[config.mk]
export PLATFORM = asap7
export DESIGN_NAME = uart_tx_arbiter
export DESIGN_NICKNAME = d
export VERILOG_FILES = /design/src/rtl/uart_tx_arbiter.sv
export SDC_FILE = /design/constraint.sdc
export NUM_CORES = 1
export LEC_CHECK = 0
export BUFFER_PORTS_ARGS = -buffer_cell BUFx3_ASAP7_75t_R
export CORE_MARGIN = 1
export CORE_UTILIZATION = 45
export CORNER = WC
export CTS_CLUSTER_SIZE = 16
export DETAILED_ROUTE_END_ITERATION = 8
export PLACE_DENSITY = 0.78
export SKIP_CTS_REPAIR_TIMING = 1
export SYNTH_ARGS = -nofsm -noshare
export SYNTH_HDL_FRONTEND = slang
export SYNTH_SLANG_ARGS = --single-unit
[constraint.sdc]
# times in ps, capacitances in fF
create_clock -name clk -period 590 [get_ports clk]
set_input_delay 177 -clock clk [delete_from_list [all_inputs] [get_ports clk]]
set_output_delay 177 -clock clk [all_outputs]
set_load 0.5 [all_outputs]
[src/rtl/uart_tx_arbiter.sv]
// uart_tx_arbiter: round-robin arbiter in front of a single UART transmitter
// send port. Each requester holds a level request with its byte. One winner
// is granted and its byte is latched. The arbiter then runs the 4-phase
// send_req/send_ack handshake and reports done or err back to the winner.
//
// Ports:
//   clk            rising-edge clock
//   reset_n        synchronous active-low reset
//   req            level request, one bit per requester
//   req_data       packed bytes; requester i at [i*DATA_SIZE +: DATA_SIZE]
//   done           one-cycle pulse: byte of requester i accepted
//   err            one-cycle pulse: transfer of requester i timed out
//   busy           high whenever not IDLE
//   grant_idx      index of current or last winner
//   uart_send_req  request to the transmitter
//   uart_send_ack  acknowledge from the transmitter
//   uart_din       latched byte, stable while uart_send_req is high
module uart_tx_arbiter #(
  parameter int NUM_REQ   = 4,
  parameter int DATA_SIZE = 8,
  parameter int TIMEOUT   = 1048575,
  parameter int IDX_W     = $clog2(NUM_REQ),
  parameter int TO_W      = (TIMEOUT < 1) ? 1 : $clog2(TIMEOUT + 1)
) (
  input  logic                         clk,
  input  logic                         reset_n,
  input  logic [NUM_REQ-1:0]           req,
  input  logic [NUM_REQ*DATA_SIZE-1:0] req_data,
  output logic [NUM_REQ-1:0]           done,
  output logic [NUM_REQ-1:0]           err,
  output logic                         busy,
  output logic [IDX_W-1:0]             grant_idx,
  output logic                         uart_send_req,
  input  logic                         uart_send_ack,
  output logic [DATA_SIZE-1:0]         uart_din
);

  localparam int unsigned N = NUM_REQ;
  localparam logic [TO_W-1:0] TO_LAST = TO_W'((TIMEOUT == 0) ? 0 : TIMEOUT - 1);

  typedef enum logic [1:0] {IDLE, SEND, RELEASE} state_t;

  state_t            state;
  logic [IDX_W-1:0]  ptr;
  logic [TO_W-1:0]   cnt;
  logic [IDX_W-1:0]  win;
  logic [IDX_W-1:0]  nxt_ptr;

  // First set request bit at or above ptr, wrapping modulo NUM_REQ.
  always_comb begin
    int unsigned j;
    logic        found;
    win   = '0;
    found = 1'b0;
    j     = 0;
    for (int unsigned i = 0; i < N; i++) begin
      j = 32'(ptr) + i;
      if (j >= N) j = j - N;
      if (!found && req[j]) begin
        found = 1'b1;
        win   = IDX_W'(j);
      end
    end
  end

  always_comb begin
    nxt_ptr = '0;
    if (grant_idx != IDX_W'(N - 1)) nxt_ptr = grant_idx + 1'b1;
  end

  always_ff @(posedge clk) begin
    if (!reset_n) begin
      state         <= IDLE;
      ptr           <= '0;
      cnt           <= '0;
      grant_idx     <= '0;
      uart_din      <= '0;
      uart_send_req <= 1'b0;
      busy          <= 1'b0;
      done          <= '0;
      err           <= '0;
    end else begin
      done <= '0;
      err  <= '0;
      case (state)
        IDLE: begin
          if (|req) begin
            grant_idx     <= win;
            uart_din      <= req_data[win*DATA_SIZE +: DATA_SIZE];
            uart_send_req <= 1'b1;
            busy          <= 1'b1;
            cnt           <= '0;
            state         <= SEND;
          end
        end
        SEND: begin
          if (uart_send_ack) begin
            uart_send_req   <= 1'b0;
            done[grant_idx] <= 1'b1;
            ptr             <= nxt_ptr;
            state           <= RELEASE;
          end else if (TIMEOUT != 0 && cnt == TO_LAST) begin
            uart_send_req  <= 1'b0;
            err[grant_idx] <= 1'b1;
            ptr            <= nxt_ptr;
            state          <= RELEASE;
          end else begin
            cnt <= cnt + 1'b1;
          end
        end
        RELEASE: begin
          // Hold off the next grant until ack is seen low, so send_req never
          // rises while the transmitter still drives ack.
          if (!uart_send_ack) begin
            busy  <= 1'b0;
            state <= IDLE;
          end
        end
        default: state <= IDLE;
      endcase
    end
  end

endmodule

==> metrics, run 1 <==
most used routing layer M2; master cell of the clock root buffer BUFx2; most instantiated flip-flop cell in the synthesis netlist DFFHQNx1; worst-margin pin slew 127 ps; synthesized area per cell 0.126 µm²; M4 layer usage reported by global route 0.0404; Synth area leaders DFFHQNx1 (38%), AND2x2 (7.7%), AND3x1 (6.2%); non-filler cells, final 388; number of sinks on the clock net 44; Final Skew 7.66 ps; outcome finished clean; start of the worst register-to-register path cnt[4]$_SDFFE_PN0P_; Nets 364; cts bufs inserted 5; total number of vias 2418; Netlist Area Pre-Place 34.1 µm²; Internal Dissipation 102 µW; Commonest cells post-synth DFFHQNx1 (44), INVx1 (41), AND2x2 (30); HP Start cnt[11]$_SDFFE_PN0P_; global-route wire length before repair 1010 µm; total detailed-routing wirelength 583 µm; placed cell count 380; via count of the first global-routing pass 2414; part of the Yosys area used for sequential elements 0.376; critical path arrival 593 ps; count of TritonRoute iterations in the first routing pass 4; number of warnings reported in the yosys synthesis log 1; per-cell routed wire length 1.50 µm; switching power total 41.1 µW; Net Count, Synth 310; Fin Setup TNS 0 ps; average vias per placed instance 6.23; Worst Hold Class register to register; final cell utilization of the core 0.559; remaining antenna violation count after routing 0; leakage power total 519 nW; Vert. Die Dim 10.7 µm; effective utilization at floorplan 0.472; GR M2 Demand/Resource 0.144; critical path startpoint cnt[4]$_SDFFE_PN0P_; proportion of netlist area held by the largest area contributor 0.376; required time of the worst setup path 653 ps; Max Cap Violations 0; critical path peak fanout 16; async set or reset register ratio after synthesis 0; area of the core region 72.3 µm²; share of total power in sequential cells 0.532; Syn-to-layout area delta 18.6%; row count 31; count of pins over their slew limit 0; Cell variety after synth 31; total die area 115 µm²; quantity of I/O buffers inserted on ports 58; crit start category register; share of total power in combinational logic 0.247; drt first-iter violations 78; post-layout minimum cycle time 530 ps; count of inserted antenna diode cells 0; Hold Violations, Final 0; most frequent cell after synthesis DFFHQNx1; placed wire-length estimate after detailed placement 461 µm; part of the total power dissipated in the clock network 0.220; die extent in x 10.7 µm; grt total ovfl 0; fraction of the cycle the final worst path needs 0.898; M3 track demand over resource in global routing 0.122; overall routing resource usage 0.0671; routability congestion estimate 0.539; max-slew headroom at the worst pin 0.603; fmax 1890 MHz; io pins 59; post-detailed-route DRC marker count 0; Max IR drop VDD 0.000989 V; largest net degree at the start of global routing 23; endpoints failing setup 0; switching power share of the total 0.286; count of mapped cells out of synthesis 271; clock transition at the registers of the reported paths 63 ps; Pwr per Cell Area 3560 nW/µm²; cell accounting for the most synthesized area DFFHQNx1; type of the worst setup path register to register; CTS Buffer Depth 2; synthesized flop and latch total 44; deepest level of the CTS H-tree 2; share of cells above drive strength 1 0.429; setup repair after global routing missed its margin false; worst-skew pair later-pin latency 83 ps; TritonCTS clock tree done; category of the worst setup path capture point register
==> area by class of cell <==
type	count	area [µm²]
Inverter	41	1.79
Sequential cell	44	12.8
Multi-Input combinational cell	170	17.9
Clock inverter	3	0.219
Clock buffer	5	0.365
Fill cell	379	31.9
Tap cell	62	1.81
Timing Repair Buffer	63	5.51
==> kinds of logic after synthesis <==
logic type,after synthesis,synth area share
and+or+nand+nor,96,0.263
buffers and inverters,57,0.0988
AOI/OAI and AO/OA,64,0.215
xor gates and xnor gates,10,0.0470
DFF,44,0.376
==> layout by cell type, fill, tap and decap left out <==
cell      synthesis  routed
AOI221x1          1       1
OR3x1             5       5
OAI21x1          10      10
OA22x2            1       1
NOR2x1            9       9
AO32x1            1       1
AND4x1            4       4
NAND2x1           9       9
AND3x1           24      24
OR4x1             7       7
BUFx2            12       9
OR2x2             1       1
AO221x1           4       4
OAI22x1           1       1
AOI211x1          1       1
DFFHQNx1         44      44
BUFx6f            3       1
AND2x2           30      30
AOI21x1           3       3
OR5x1             2       2
XOR2x2            2       2
XNOR2x2           8       8
AO21x1           16      16
BUFx3             0      58
AND2x4            1       1
NOR3x1            3       3
AO222x2           3       3
INVx1            41      41
INVx3             0       3
OA211x2          12      12
OA21x2           11      11
NAND3x1           1       1
==> power groups by stage <==
stage                     registers [mW]  logic [mW]  clock network [mW]
after floorplan                   0.0793      0.0262                   0
after global placement            0.0795      0.0355                   0
after detailed placement          0.0796      0.0357                   0
after CTS                         0.0766      0.0358              0.0321
after global routing              0.0769      0.0376              0.0339
final                             0.0766      0.0356              0.0317
==> critical path: stages (launching register included) <==
cell and delay, ps:
DFFHQNx1 120, OR4x1 72, OR5x1 83, OA211x2 91, OA211x2 69, XNOR2x2 44, AND2x2 28
==> path summary, 6_finish.rpt <==
kind                     endpoint  slack [ps]  cells after the start
max reg2reg  cnt[18]$_SDFFE_PN0P_          60                      6
max          cnt[18]$_SDFFE_PN0P_          60                      6
min reg2reg  cnt[11]$_SDFFE_PN0P_          97                      2
min          cnt[11]$_SDFFE_PN0P_          97                      2
==> routing by layer <==
layer / vias up / routed length (µm)
M3: 132 / 253
M5: 0 / 22
M7: - / 0
M4: 20 / 75
M2: 1242 / 232
M6: 0 / 0
M1: 1024 / -
==> per-stage QoR <==
stage	hold WS, ps	worst slack (ps)	cell area [µm²]	power [mW]
global route	101	50.7	40.4	0.148
global placement	97.1	65.7	39.8	0.115
finish	97.1	60.3	40.4	0.144
detailed placement	97.7	60.5	39.8	0.115
floorplan	94.1	67.7	34.1	0.105
CTS	97.1	63.5	40.4	0.144
==> registers in the layout, summed over array words and instances (netlist names) <==
name	flops
state	2
busy	1
grant_idx	2
cnt	20
done	4
err	4
ptr	2
uart_send_req	1
uart_din	8
(Power assumes the default switching activity.)
==> run 2, diff against run 1 <==
--- a/config.mk
+++ b/config.mk
@@ -6,4 +6,5 @@
 export NUM_CORES = 1
 export LEC_CHECK = 0
+export ABC_AREA = 1
 export BUFFER_PORTS_ARGS = -buffer_cell BUFx3_ASAP7_75t_R
 export CORE_MARGIN = 1
@@ -12,5 +13,5 @@
 export CTS_CLUSTER_SIZE = 16
 export DETAILED_ROUTE_END_ITERATION = 8
-export PLACE_DENSITY = 0.78
+export PLACE_DENSITY = 0.76
 export SKIP_CTS_REPAIR_TIMING = 1
 export SYNTH_ARGS = -nofsm -noshare
==> constraint.sdc (replaced) <==
# times in ps, capacitances in fF
create_clock -name clk -period 590 [get_ports clk]
set_input_delay 177 -clock clk [delete_from_list [all_inputs] [get_ports clk]]
set_output_delay 177 -clock clk [all_outputs]
set_load 10 [all_outputs]
==> run 2 against run 1 <==
Critical path type unchanged. Power is 40% higher. Via count up 43%. Design area is 35% higher. Cell count is 42% higher. Synthesized cell count is 54% higher. Sequential power rose by 3.7%. Critical endpoint is now uart_din[1]$_SDFFE_PN0P_. Utilization down 2.3 points. Clock skew grew 0.97 ps. Largest cell class unchanged. Non-clock buffer count up 4.
==> metrics, run 2 <==
setup repair after global routing missed its margin false; non-filler cells, final 552; post-route cell area 54.7 µm²; count of inserted antenna diode cells 0; post-detailed-route DRC marker count 0; TritonCTS clock tree done; die extent in x 12.3 µm; async set or reset register ratio after synthesis 0; critical path peak fanout 15; share of cells above drive strength 1 0.266; max-slew headroom at the worst pin 0.565; placed cell count 544; routability congestion estimate 0.535; remaining antenna violation count after routing 0; synthesized flop and latch total 44; flip-flop count of the largest register after layout 20; total number of vias 3449; M4 layer usage reported by global route 0.0178; part of the Yosys area used for sequential elements 0.270; GR M2 Demand/Resource 0.164; row count 37; Vert. Die Dim 12.3 µm; Syn-to-layout area delta 15.2%; required time of the worst setup path 652 ps; most instantiated flip-flop cell in the synthesis netlist DFFHQNx1; Fin Setup TNS 0 ps; overall routing resource usage 0.0713; proportion of netlist area held by the largest area contributor 0.270; placed instance area 54.0 µm²; via count of the first global-routing pass 3394; capture point of the critical path uart_din[1]$_SDFFE_PN0P_; Nets 516; total detailed-routing wirelength 852 µm; Worst Path Buf+Inv 1; quantity of I/O buffers inserted on ports 58; deepest level of the CTS H-tree 2; Max stage delay cell, worst path DFFHQNx1; worst-skew pair later-pin latency 85 ps; count of pins over their slew limit 0; most prevalent standard cell on the critical path OAI21x1; category of the worst setup path capture point register; register with the most flip-flops cnt; Crit Reg-Reg Endpoint uart_din[1]$_SDFFE_PN0P_; family with the most delay on the worst path simple AND/OR/NAND/NOR gates; Net Count, Synth 456; area of the core region 102 µm²; worst setup slack after placement 24.3 ps; top library cells by usage in the layout, fill and taps aside INVx1 (67), NAND2x1 (65), BUFx3 (61); count of mapped cells out of synthesis 417; Pwr per Cell Area 3690 nW/µm²; cts bufs inserted 5; CTS Buffer Depth 2; Worst Hold Class register to register; Max Cap Violations 0; Top Registers cnt: 20 flops, uart_din: 8 flops; global-route wire length before repair 1470 µm; outcome finished clean; most frequent cell after synthesis INVx1; critical path arrival 609 ps; Final Skew 8.63 ps; Commonest cells post-synth INVx1 (68), NAND2x1 (65), AOI21x1 (46); worst-path cell chain BUFx2 > NAND2x1 > OAI21x1 > NOR2x1 > NOR2x1 > OAI21x1 > NAND2x1 > NAND2x2 > AND2x2 > OAI21x1 > AOI21x1; slowest cell delay on critical path 120 ps; worst-margin pin slew 139 ps; leakage power total 645 nW; Critical Path Stages 11; grt total ovfl 0; count of TritonRoute iterations in the first routing pass 2; Max IR drop VDD 0.00184 V; Hold Violations, Final 0; average vias per placed instance 6.25; final cell utilization of the core 0.537; per-cell routed wire length 1.54 µm; io pins 59; endpoints failing setup 0; Synth area leaders DFFHQNx1 (27%), NAND2x1 (12%), AOI21x1 (11%); critical path startpoint ptr[0]$_SDFFE_PN0P_; Final Power 202 µW; number of sinks on the clock net 44; most used routing layer M2; type of the worst setup path register to register; final worst slack 43.1 ps; clock transition at the registers of the reported paths 67 ps; post-layout minimum cycle time 547 ps; synthesized area per cell 0.114 µm²; depth of the worst register-to-register path 11; Cell variety after synth 29; fill cell count 547; effective utilization at floorplan 0.466; start of the worst register-to-register path ptr[0]$_SDFFE_PN0P_; most common cell after layout, fill and taps aside INVx1; placed wire-length estimate after detailed placement 691 µm; Netlist Area Pre-Place 47.5 µm²; largest net degree at the start of global routing 17; internal reg-to-reg setup slack 43 ps; fmax 1830 MHz; total die area 151 µm²; crit start category register; number of warnings reported in the yosys synthesis log 1; post-route worst hold slack 98.9 ps; fraction of the cycle the final worst path needs 0.927; master cell of the clock root buffer BUFx2; cell accounting for the most synthesized area DFFHQNx1; drt first-iter violations 49; M3 track demand over resource in global routing 0.145
run 2: power breakdown:
part / leakage, nW / internal (mW) / switching [mW]
sequential: 115 / 0.0764 / 0.00288
clock: 9.43 / 0.0108 / 0.0238
combinational: 520 / 0.0295 / 0.0581
run 2: how the worst min path moves through the flow:
stage	startpoint	end	slack, ps	cells past startpoint
6_report	uart_din[4]$_SDFFE_PN0P_	uart_din[4]$_SDFFE_PN0P_	99	3
3_5_place_dp	uart_din[4]$_SDFFE_PN0P_	uart_din[4]$_SDFFE_PN0P_	100	3
4_1_cts	uart_din[4]$_SDFFE_PN0P_	uart_din[4]$_SDFFE_PN0P_	99	3
3_3_place_gp	uart_din[4]$_SDFFE_PN0P_	uart_din[4]$_SDFFE_PN0P_	100	3
5_1_grt	uart_din[4]$_SDFFE_PN0P_	uart_din[4]$_SDFFE_PN0P_	102	3
2_1_floorplan	uart_din[3]$_SDFFE_PN0P_	uart_din[3]$_SDFFE_PN0P_	95	2
run 2: cell families (layout without fill, tap and decap cells):
group / after synthesis / after routing / synth area share
compound gates: 91 / 91 / 0.220
xor+xnor: 11 / 11 / 0.0371
buf+inv: 85 / 146 / 0.0967
simple gates: 186 / 186 / 0.376
flops: 44 / 44 / 0.270
run 2: final cells by class:
cell class,instances,area (µm²),area share
Clock buffer,6,0.481,0.00880
Clock inverter,2,0.175,0.00320
Inverter,71,3.16,0.0578
Multi-Input combinational cell,288,30.1,0.550
Sequential cell,44,12.8,0.235
Tap cell,74,2.16,0.0394
Timing Repair Buffer,67,5.82,0.106
run 2: layer usage:
layer  vias to the layer above  wire, µm
M1                        1440         -
M2                        1840       346
M3                         136       416
M4                          33        59
M5                           0        29
M6                           0         0
M7                           -         0
run 2: tightest hold or removal path, stage by stage (launching register included):
cell and delay, ps:
DFFHQNx1 82, INVx1 17, NAND2x1 20, OAI21x1 12
